**config.mk**
```make
export PLATFORM = ihp-sg13g2
export DESIGN_NAME = imem_loader
export DESIGN_NICKNAME = d
export VERILOG_FILES = /design/src/rtl/imem_loader.sv
export SDC_FILE = /design/constraint.sdc
export NUM_CORES = 1
export LEC_CHECK = 0
export BUFFER_PORTS_ARGS = -buffer_cell sg13g2_buf_2
export CORE_MARGIN = 24
export CORE_UTILIZATION = 52
export CTS_CLUSTER_SIZE = 5
export DETAILED_ROUTE_END_ITERATION = 10
export PLACE_DENSITY = 0.86
export SYNTH_ARGS = -nofsm -noshare
export SYNTH_HDL_FRONTEND = slang
export SYNTH_SLANG_ARGS = --single-unit
```
**constraint.sdc**
```tcl
create_clock -name SYS_clk -period 1.2 [get_ports SYS_clk]
set_input_delay 0.06 -clock SYS_clk [delete_from_list [all_inputs] [get_ports SYS_clk]]
set_output_delay 0.06 -clock SYS_clk [all_outputs]
set_load 0.05 [all_outputs]
```
**src/rtl/imem_loader.sv**
```systemverilog
// rtl/imem_loader.sv - fills the instruction memory from a byte stream, holding the CPU in reset until done
// Optional trailing XOR checksum byte over the payload: define IMEM_LOADER_CHECKSUM_EN.
module imem_loader #(
  parameter int DEPTH = 1001,
  parameter int CNT_W = 16
) (
  input  logic        SYS_clk,
  input  logic        SYS_reset,
  input  logic        rx_valid,
  input  logic [7:0]  rx_data,
  output logic        rx_ready,
  output logic        mem_we,
  output logic [31:0] mem_addr,
  output logic [31:0] mem_wdata,
  output logic        cpu_hold,
  output logic        load_done,
  output logic        load_error
);

`ifdef IMEM_LOADER_CHECKSUM_EN
  typedef enum logic [2:0] {LEN_LO, LEN_HI, DATA, WRITE, DONE, ERR, CHK} state_t;
  localparam state_t FINISH = CHK;
`else
  typedef enum logic [2:0] {LEN_LO, LEN_HI, DATA, WRITE, DONE, ERR} state_t;
  localparam state_t FINISH = DONE;
`endif

  localparam logic [CNT_W:0] DEPTH_C = (CNT_W+1)'(DEPTH);

  state_t           state, state_n;
  logic [CNT_W-1:0] count, word_idx, word_idx_inc, header;
  logic [1:0]       byte_idx;
  logic [31:0]      asm_word;
  logic             accept;
`ifdef IMEM_LOADER_CHECKSUM_EN
  logic [7:0]       csum;
`endif

  assign accept       = rx_valid && rx_ready;
  assign header       = CNT_W'({rx_data, count[7:0]});
  assign word_idx_inc = word_idx + CNT_W'(1);

  always_ff @(posedge SYS_clk) begin
    if (SYS_reset) begin
      state     <= LEN_LO;
      count     <= '0;
      word_idx  <= '0;
      byte_idx  <= '0;
      asm_word  <= '0;
      mem_addr  <= '0;
      mem_wdata <= '0;
`ifdef IMEM_LOADER_CHECKSUM_EN
      csum      <= '0;
`endif
    end else begin
      state <= state_n;
      case (state)
        LEN_LO: if (accept) count[7:0] <= rx_data;
        LEN_HI: if (accept) count <= header;
        DATA: if (accept) begin
          asm_word[{byte_idx, 3'b000} +: 8] <= rx_data;
          byte_idx <= byte_idx + 2'd1;
`ifdef IMEM_LOADER_CHECKSUM_EN
          csum <= csum ^ rx_data;
`endif
          // Address and data are latched here so they are stable throughout the WRITE cycle.
          if (byte_idx == 2'd3) begin
            mem_addr  <= 32'(word_idx);
            mem_wdata <= {rx_data, asm_word[23:0]};
          end
        end
        WRITE: word_idx <= word_idx_inc;
        default: ;
      endcase
    end
  end

  always_comb begin
    state_n    = state;
    rx_ready   = 1'b0;
    mem_we     = 1'b0;
    cpu_hold   = 1'b1;
    load_done  = 1'b0;
    load_error = 1'b0;
    case (state)
      LEN_LO: begin
        rx_ready = 1'b1;
        if (accept) state_n = LEN_HI;
      end
      LEN_HI: begin
        rx_ready = 1'b1;
        if (accept) begin
          if ({1'b0, header} > DEPTH_C) state_n = ERR;
          else if (header == '0)        state_n = FINISH;
          else                          state_n = DATA;
        end
      end
      DATA: begin
        rx_ready = 1'b1;
        if (accept && byte_idx == 2'd3) state_n = WRITE;
      end
      WRITE: begin
        // A reset landing on the strobe cycle must not reach the memory.
        mem_we  = !SYS_reset;
        state_n = (word_idx_inc == count) ? FINISH : DATA;
      end
`ifdef IMEM_LOADER_CHECKSUM_EN
      CHK: begin
        rx_ready = 1'b1;
        if (accept) state_n = (rx_data == csum) ? DONE : ERR;
      end
`endif
      DONE: begin
        cpu_hold  = 1'b0;
        load_done = 1'b1;
      end
      ERR:     load_error = 1'b1;
      default: state_n = LEN_LO;
    endcase
  end

endmodule

```
==> impl_metrics.csv, run 1 <==
group,metric,value,unit
run_status,status,"finished, violations left",
run_status,violations,"fanout limit, setup timing",
yosys,yosysMostFrequentCell,"nand2_1",
detailed_routing,vias,4614,
placement,gp_congestion,0.548,
pwr,peakVddDrop,13300,uV
die,die_w,189,um
final_layout,fill_cells,916,
yosys,yosysWarnings,1,
grt,grt_pass1_vias,4712,
timing,max_slew.worst_pin.slew,0.242,ns
die,start_util,54.1,%
yosys,synth_ff_type,"dfrbpq_1",
die,die-area,35800,um^2
yosys,ys_seq_area_share,51.4,%
critical_path,path_cells,"nand4_1 > buf_2 > buf_1 > nor2_2 > a221oi_1 > or3_1 > nor4_2 > a21o_1",
yosys,synth_common_cells,"nand2_1 (160), dfrbpq_1 (109), a21oi_1 (80)",
timing,report.final.hold_viol_count,0,
detailed_routing,dr.pass1.iters,4,
final_layout,design_area,12800,um^2
grt,antenna_found_initial,0,
timing,slew_viol_final,0,
placement,place_hpwl,14.5,mm
grt,grt_start_max_net_pins,17,
detailed_routing,drt-metal2-wl,10.6,mm
final_layout,final_util,66.5,%
final_layout,antenna_cells,0,
grt,grtUsageTotal,7.29,%
cts,cts_root_buffer,"buf_8",
cts,clockBufferDepth,2,
yosys,syn_inst,632,
detailed_routing,drc,0,
critical_path,cp_max_fo,5,
detailed_routing,final_antenna_net_count,0,
critical_path,worstSetupEndpointType,"register",
timing,worst_slack,-0.108,ns
cts,tritoncts,"done",
cts,cts_buffers,17,
critical_path,critPathTopFamily,"simple AND/OR/NAND/NOR gates",
cts,h-tree-depth,4,
detailed_routing,viasPerCell,5.31,
die,design.core.area,19200,um^2
cts,cts.sinks,109,
detailed_routing,drt_wl_total,19.4,mm
yosys,synth-seq-cells,109,
final_layout,area_growth,22.9,%
timing,max_slew_margin,90.3,%
yosys,yosysTopAreaCellShare,51.4,%
grt,grt_pass1_wl,30.5,mm
grt,grt_overflow,0,
yosys,synth.largest_area_cell,"dfrbpq_1",
die,ios,80,
critical_path,cpMaxStageDelayCell,"dfrbpq_2",
timing,achievable-frequency,765,MHz
final_layout,drive_above_1_share,16.9,%
critical_path,start_kind,"register",
timing,post-route-min-period,1.31,ns
placement,io_buffers,63,
timing,finalCritPeriodShare,109,%
critical_path,crit_arrival,1.49,ns
die,n_tap_cell,0,
run,max_cap_viol_count,0,
yosys,yosysUniqueCellTypes,38,
detailed_routing,wl_metal4,779,um
placement,postPlaceCellArea,11800,um^2
pwr,p_per_area,656,nW/um^2
critical_path,path_class,"reg2reg",
timing,clock-skew-final,0.00638,ns
critical_path,cp.required,1.38,ns
cts,clk_latency,0.30,ns
pwr,power.total,0.00838,W
yosys,postSynthAreaPerCell,16.4,um^2
die,fp.dieH,189,um
timing,rsz0062_at_grt,"yes",
cts,clk_pin_slew,0.03,ns
yosys,ys_top_cells_by_area,"dfrbpq_1 (51%), nand2_1 (11%), a21oi_1 (7.0%)",
yosys,syn_area,10400,um^2
worst_hold_path,hold_path.class,"in2reg",
detailed_routing,drtIter0Drc,210,
die,row_count,36,
pwr,cellLeakagePower,482,nW
critical_path,cp_num_buf_inv,2,
detailed_routing,post_drt_wl_per_cell,22.3,um
critical_path,critPathMaxStageDelay,0.20,ns
final_layout,nNetsFinal,879,
timing,drv_fanout,1,
timing,setup_viol,2,
detailed_routing,wl_metal3,7.94,mm
power breakdown:
part	switching (W)	internal [W]
sequential	0.0000277	0.00496
combinational	0.000243	0.000130
clock	0.00101	0.00200
sequential cells by signal (all words and copies together) (netlist names):
signal     flops
mem_wdata     32
asm_word      24
count         16
mem_addr      16
word_idx      16
state          3
byte_idx       2
metrics by stage:
stage	hold slack (ns)	TNS (ns)	cells	setup slack [ns]
2_1_floorplan	0.192	0	755	0.00259
4_1_cts	0.00701	-0.0413	861	-0.0241
5_1_grt	0.0226	-0.702	869	-0.171
6_report	0.0241	-0.210	869	-0.108
3_5_place_dp	0.271	-0.191	834	-0.0876
3_3_place_gp	0.268	-0.0701	834	-0.0466
logic make-up after synthesis:
logic type,count (synthesis),share of synthesized area (%)
AOI/OAI and AO/OA,91,8.30
xor gates and xnor gates,27,3.77
buffers and inverters,87,9.10
DFF,109,51.4
muxes,19,3.32
other,2,0.140
and+or+nand+nor,297,24.0
cell usage in the layout (no fill, tap or decap), types with 19 or more instances in the layout:
cell type	n
a21oi_1	80
buf_1	70
buf_2	85
dfrbpq_1	99
mux2_1	19
nand2_1	158
nor2_1	32
nor2b_1	26
tiehi	109
cell type report:
cell class / instances / area, um^2 / area share [%]
inverter: 13 / 76.2 / 0.597
timing repair buffer: 168 / 1520 / 11.9
sequential: 109 / 5360 / 42.0
clock buffer: 17 / 749 / 5.87
tie: 125 / 907 / 7.11
clock inverter: 3 / 16.3 / 0.128
multi-input combinational: 434 / 4140 / 32.4
routing by layer:
| layer | vias to the layer above | share of wire [%] | track usage (%) |
|---|---|---|---|
| Metal2 | 2009 | 55 | 19.0 |
| Metal5 | - | 0.31 | 0.0779 |
| Metal3 | 123 | 41 | 10.8 |
| Metal1 | 2476 | - | - |
| Metal4 | 6 | 4.0 | 0.234 |
path summary, 6_finish.rpt:
kind | slack (ns) | cells past startpoint | end | from
worst max-delay path | -0.11 | 8 | state[2] | word_idx[4]
worst min-delay path | 0.02 | 3 | mem_wdata[24] | rx_data[0]
worst max register to register | -0.11 | 8 | state[2] | word_idx[4]
worst min register to register | 0.29 | 2 | mem_wdata[14] | asm_word[14]
worst min-delay path: stages:
cell,delay (ns)
buf_2,0.12
nand2_1,0.05
a21oi_1,0.05
timing repair:
action	in CTS	in global routing
endpoints found under the hold margin	2	0
pin swaps	11	11
gates cloned	0	0
hold buffers	2	0
gates resized for setup	12	13
endpoints found under the setup margin	32	76
setup buffers	5	8
Note: power is estimated with default switching activity, not from simulation.
==> run 2, diff against run 1 <==
- ABC_AREA: not set -> 1
==> run 2 against run 1 <==
The flow still finishes with violations (fanout limit, setup timing). Via count rose by 4.0%. Non-clock buffer count grew 42. Register-to-register slack lost 0.49 ns. Largest cell class unchanged. Wire length decreased by 1.0%. Flip-flop and latch count unchanged. Sequential power is essentially flat. Synthesized cell count rose by 0.95%. First-iteration DRC count is 42% higher.
==> impl_metrics.csv, run 2 <==
group,metric,value,unit
run_status,status,"finished, violations left",
run_status,violations,"fanout limit, setup timing",
placement,io_buffers,63,
detailed_routing,final_antenna_net_count,0,
timing,setup_viol,9,
yosys,yosysUniqueCellTypes,27,
yosys,synth_ff_type,"dfrbpq_1",
pwr,p_per_area,596,nW/um^2
final_layout,design_area,12500,um^2
die,row_count,35,
timing,finalCritPeriodShare,150,%
final_layout,area_growth,29.3,%
grt,grt_start_max_net_pins,17,
timing,worst_slack,-0.595,ns
cts,cts_buffers,17,
final_layout,antenna_cells,0,
final_layout,final_common_cell,"buf_1",
critical_path,worstSetupEndpointType,"register",
final_layout,final_cell_mix,"buf_1 (118), inv_1 (113), tiehi (109)",
grt,grt_pass1_wl,29.8,mm
critical_path,start_kind,"register",
critical_path,path_class,"reg2reg",
timing,achievable-frequency,557,MHz
die,ios,80,
grt,grt_pass1_vias,4928,
detailed_routing,drt-metal2-wl,9.86,mm
yosys,synth_common_cells,"inv_1 (115), a21oi_1 (109), dfrbpq_1 (109)",
final_layout,largest_register,"mem_wdata",
critical_path,crit_arrival,2.02,ns
detailed_routing,post_drt_wl_per_cell,20.5,um
cts,clk_latency,0.34,ns
yosys,syn_inst,638,
die,fp.dieH,184,um
die,die_w,184,um
timing,drv_fanout,1,
grt,grt_overflow,0,
detailed_routing,drt_wl_total,19.2,mm
cts,clk_pin_slew,0.04,ns
grt,grtUsageTotal,7.58,%
final_layout,final_util,69.4,%
yosys,yosysMostFrequentCell,"inv_1",
timing,clock-skew-final,0.00504,ns
yosys,synth-seq-cells,109,
die,n_tap_cell,0,
placement,gp_congestion,0.532,
cts,clockBufferDepth,2,
yosys,yosysTopAreaCellShare,55.2,%
detailed_routing,drc,0,
detailed_routing,drtIter0Drc,299,
detailed_routing,vias,4797,
timing,rsz0062_at_grt,"yes",
cts,cts_root_buffer,"buf_4",
cts,cts.sinks,109,
timing,post-route-min-period,1.79,ns
detailed_routing,viasPerCell,5.11,
run,max_cap_viol_count,0,
pwr,cellLeakagePower,426,nW
yosys,syn_area,9680,um^2
yosys,ys_top_cells_by_area,"dfrbpq_1 (55%), a21oi_1 (10%), o21ai_1 (9.9%)",
detailed_routing,wl_metal3,8.62,mm
final_layout,drive_above_1_share,17.3,%
timing,max_slew_margin,90.0,%
timing,report.final.hold_viol_count,0,
final_layout,fill_cells,828,
timing,whs,0.0286,ns
detailed_routing,wl_metal4,725,um
die,start_util,53.7,%
worst_hold_path,hold_path.class,"in2reg",
detailed_routing,dr.pass1.iters,4,
cts,tritoncts,"done",
placement,postPlaceCellArea,11700,um^2
die,design.core.area,18000,um^2
timing,slew_viol_final,0,
grt,antenna_found_initial,0,
yosys,yosysWarnings,1,
critical_path,cp.required,1.42,ns
yosys,ys_seq_area_share,55.2,%
critical_path,cp_max_fo,3,
final_layout,largest_reg_flops,32,
cts,h-tree-depth,4,
final_layout,reg.largest.list,"mem_wdata (32), asm_word (24)",
final_layout,regArea,5350,um^2
final_layout,multi_input_area,3280,um^2
yosys,postSynthAreaPerCell,15.2,um^2
yosys,synth.largest_area_cell,"dfrbpq_1",
placement,place_hpwl,14.6,mm
pwr,peakVddDrop,9960,uV
die,die-area,34000,um^2
timing,max_slew.worst_pin.slew,0.252,ns
final_layout,nNetsFinal,936,
run 2: cell count changes in the layout (fill, tap and decap cells not counted), sizes merged, moves of 19 or more:
cell   delta
nand2   -108
nor2     -25
mux2     -19
buf      +55
a21oi    +30
nor2b    -24
inv     +102
o21ai   +104
run 2: kinds of logic (layout without fill, tap and decap cells):
kind of cell | after synthesis | after routing | synth area share (%)
buffers and inverters | 180 | 357 | 12.1
DFF | 109 | 109 | 55.2
and+or+nand+nor | 117 | 117 | 10.2
xor gates and xnor gates | 12 | 12 | 1.80
AOI/OAI and AO/OA | 218 | 218 | 20.6
other | 2 | 125 | 0.150
run 2: area by class of cell:
class / instances / share of cell area [%]
clock buffer: 29 / 3.83
clock inverter: 3 / 0.131
inverter: 115 / 5.08
multi-input combinational: 347 / 26.2
sequential: 109 / 42.7
tie: 125 / 7.25
timing repair buffer: 210 / 14.7
run 2: through the flow:
stage          total power, W  std cells  TNS [ns]  setup WS [ns]
5_1_grt               0.00766        938     -4.03         -0.763
4_1_cts               0.00745        933     -2.57         -0.568
3_5_place_dp          0.00545        895     -2.37         -0.543
6_report              0.00745        938     -2.63         -0.595
3_3_place_gp          0.00544        895     -1.86         -0.491
2_1_floorplan         0.00534        761     -2.03         -0.540
run 2: path summary, 6_finish.rpt:
check                                  from     endpoint  slack, ns  depth (start not counted)
worst max register to register  word_idx[0]     state[1]      -0.59                         16
worst min-delay path             rx_data[3]  asm_word[3]       0.03                          3
worst max-delay path            word_idx[0]     state[1]      -0.59                         16
worst min register to register  mem_addr[5]  mem_addr[5]       0.29                          2
run 2: metal layers:
| metal | up-vias | track usage [%] | share of wire [%] |
|---|---|---|---|
| Metal5 | - | 0 | 0 |
| Metal4 | 2 | 0 | 3.8 |
| Metal3 | 126 | 12.7 | 45 |
| Metal2 | 2076 | 18.2 | 51 |
| Metal1 | 2593 | - | - |
run 2: power breakdown:
group	switching, W	internal [W]
Sequential	0.0000207	0.00498
Clock	0.000899	0.00113
Combinational	0.000309	0.000121
run 2: critical path, cell delays in order, from the launching register on:
cell	delay, ns
dfrbpq_2	0.19
nand3_1	0.12
nor3_2	0.11
nand4_1	0.19
nor3_2	0.13
nand3_1	0.17
buf_1	0.12
nor2_2	0.06
nand2_2	0.05
nand2_2	0.04
xnor2_1	0.09
nor2b_2	0.12
nand3_1	0.11
nand2_1	0.07
nand2_2	0.05
nand2_2	0.04
nor2b_2	0.03
run 2: repair_timing:
item | CTS | global route
gates resized for setup | 6 | 47
pin swaps | 5 | 15
hold buffers | 1 | 0
hold endpoints to repair | 4 | 0
setup endpoints to repair | 17 | 76
setup buffers | 7 | 7
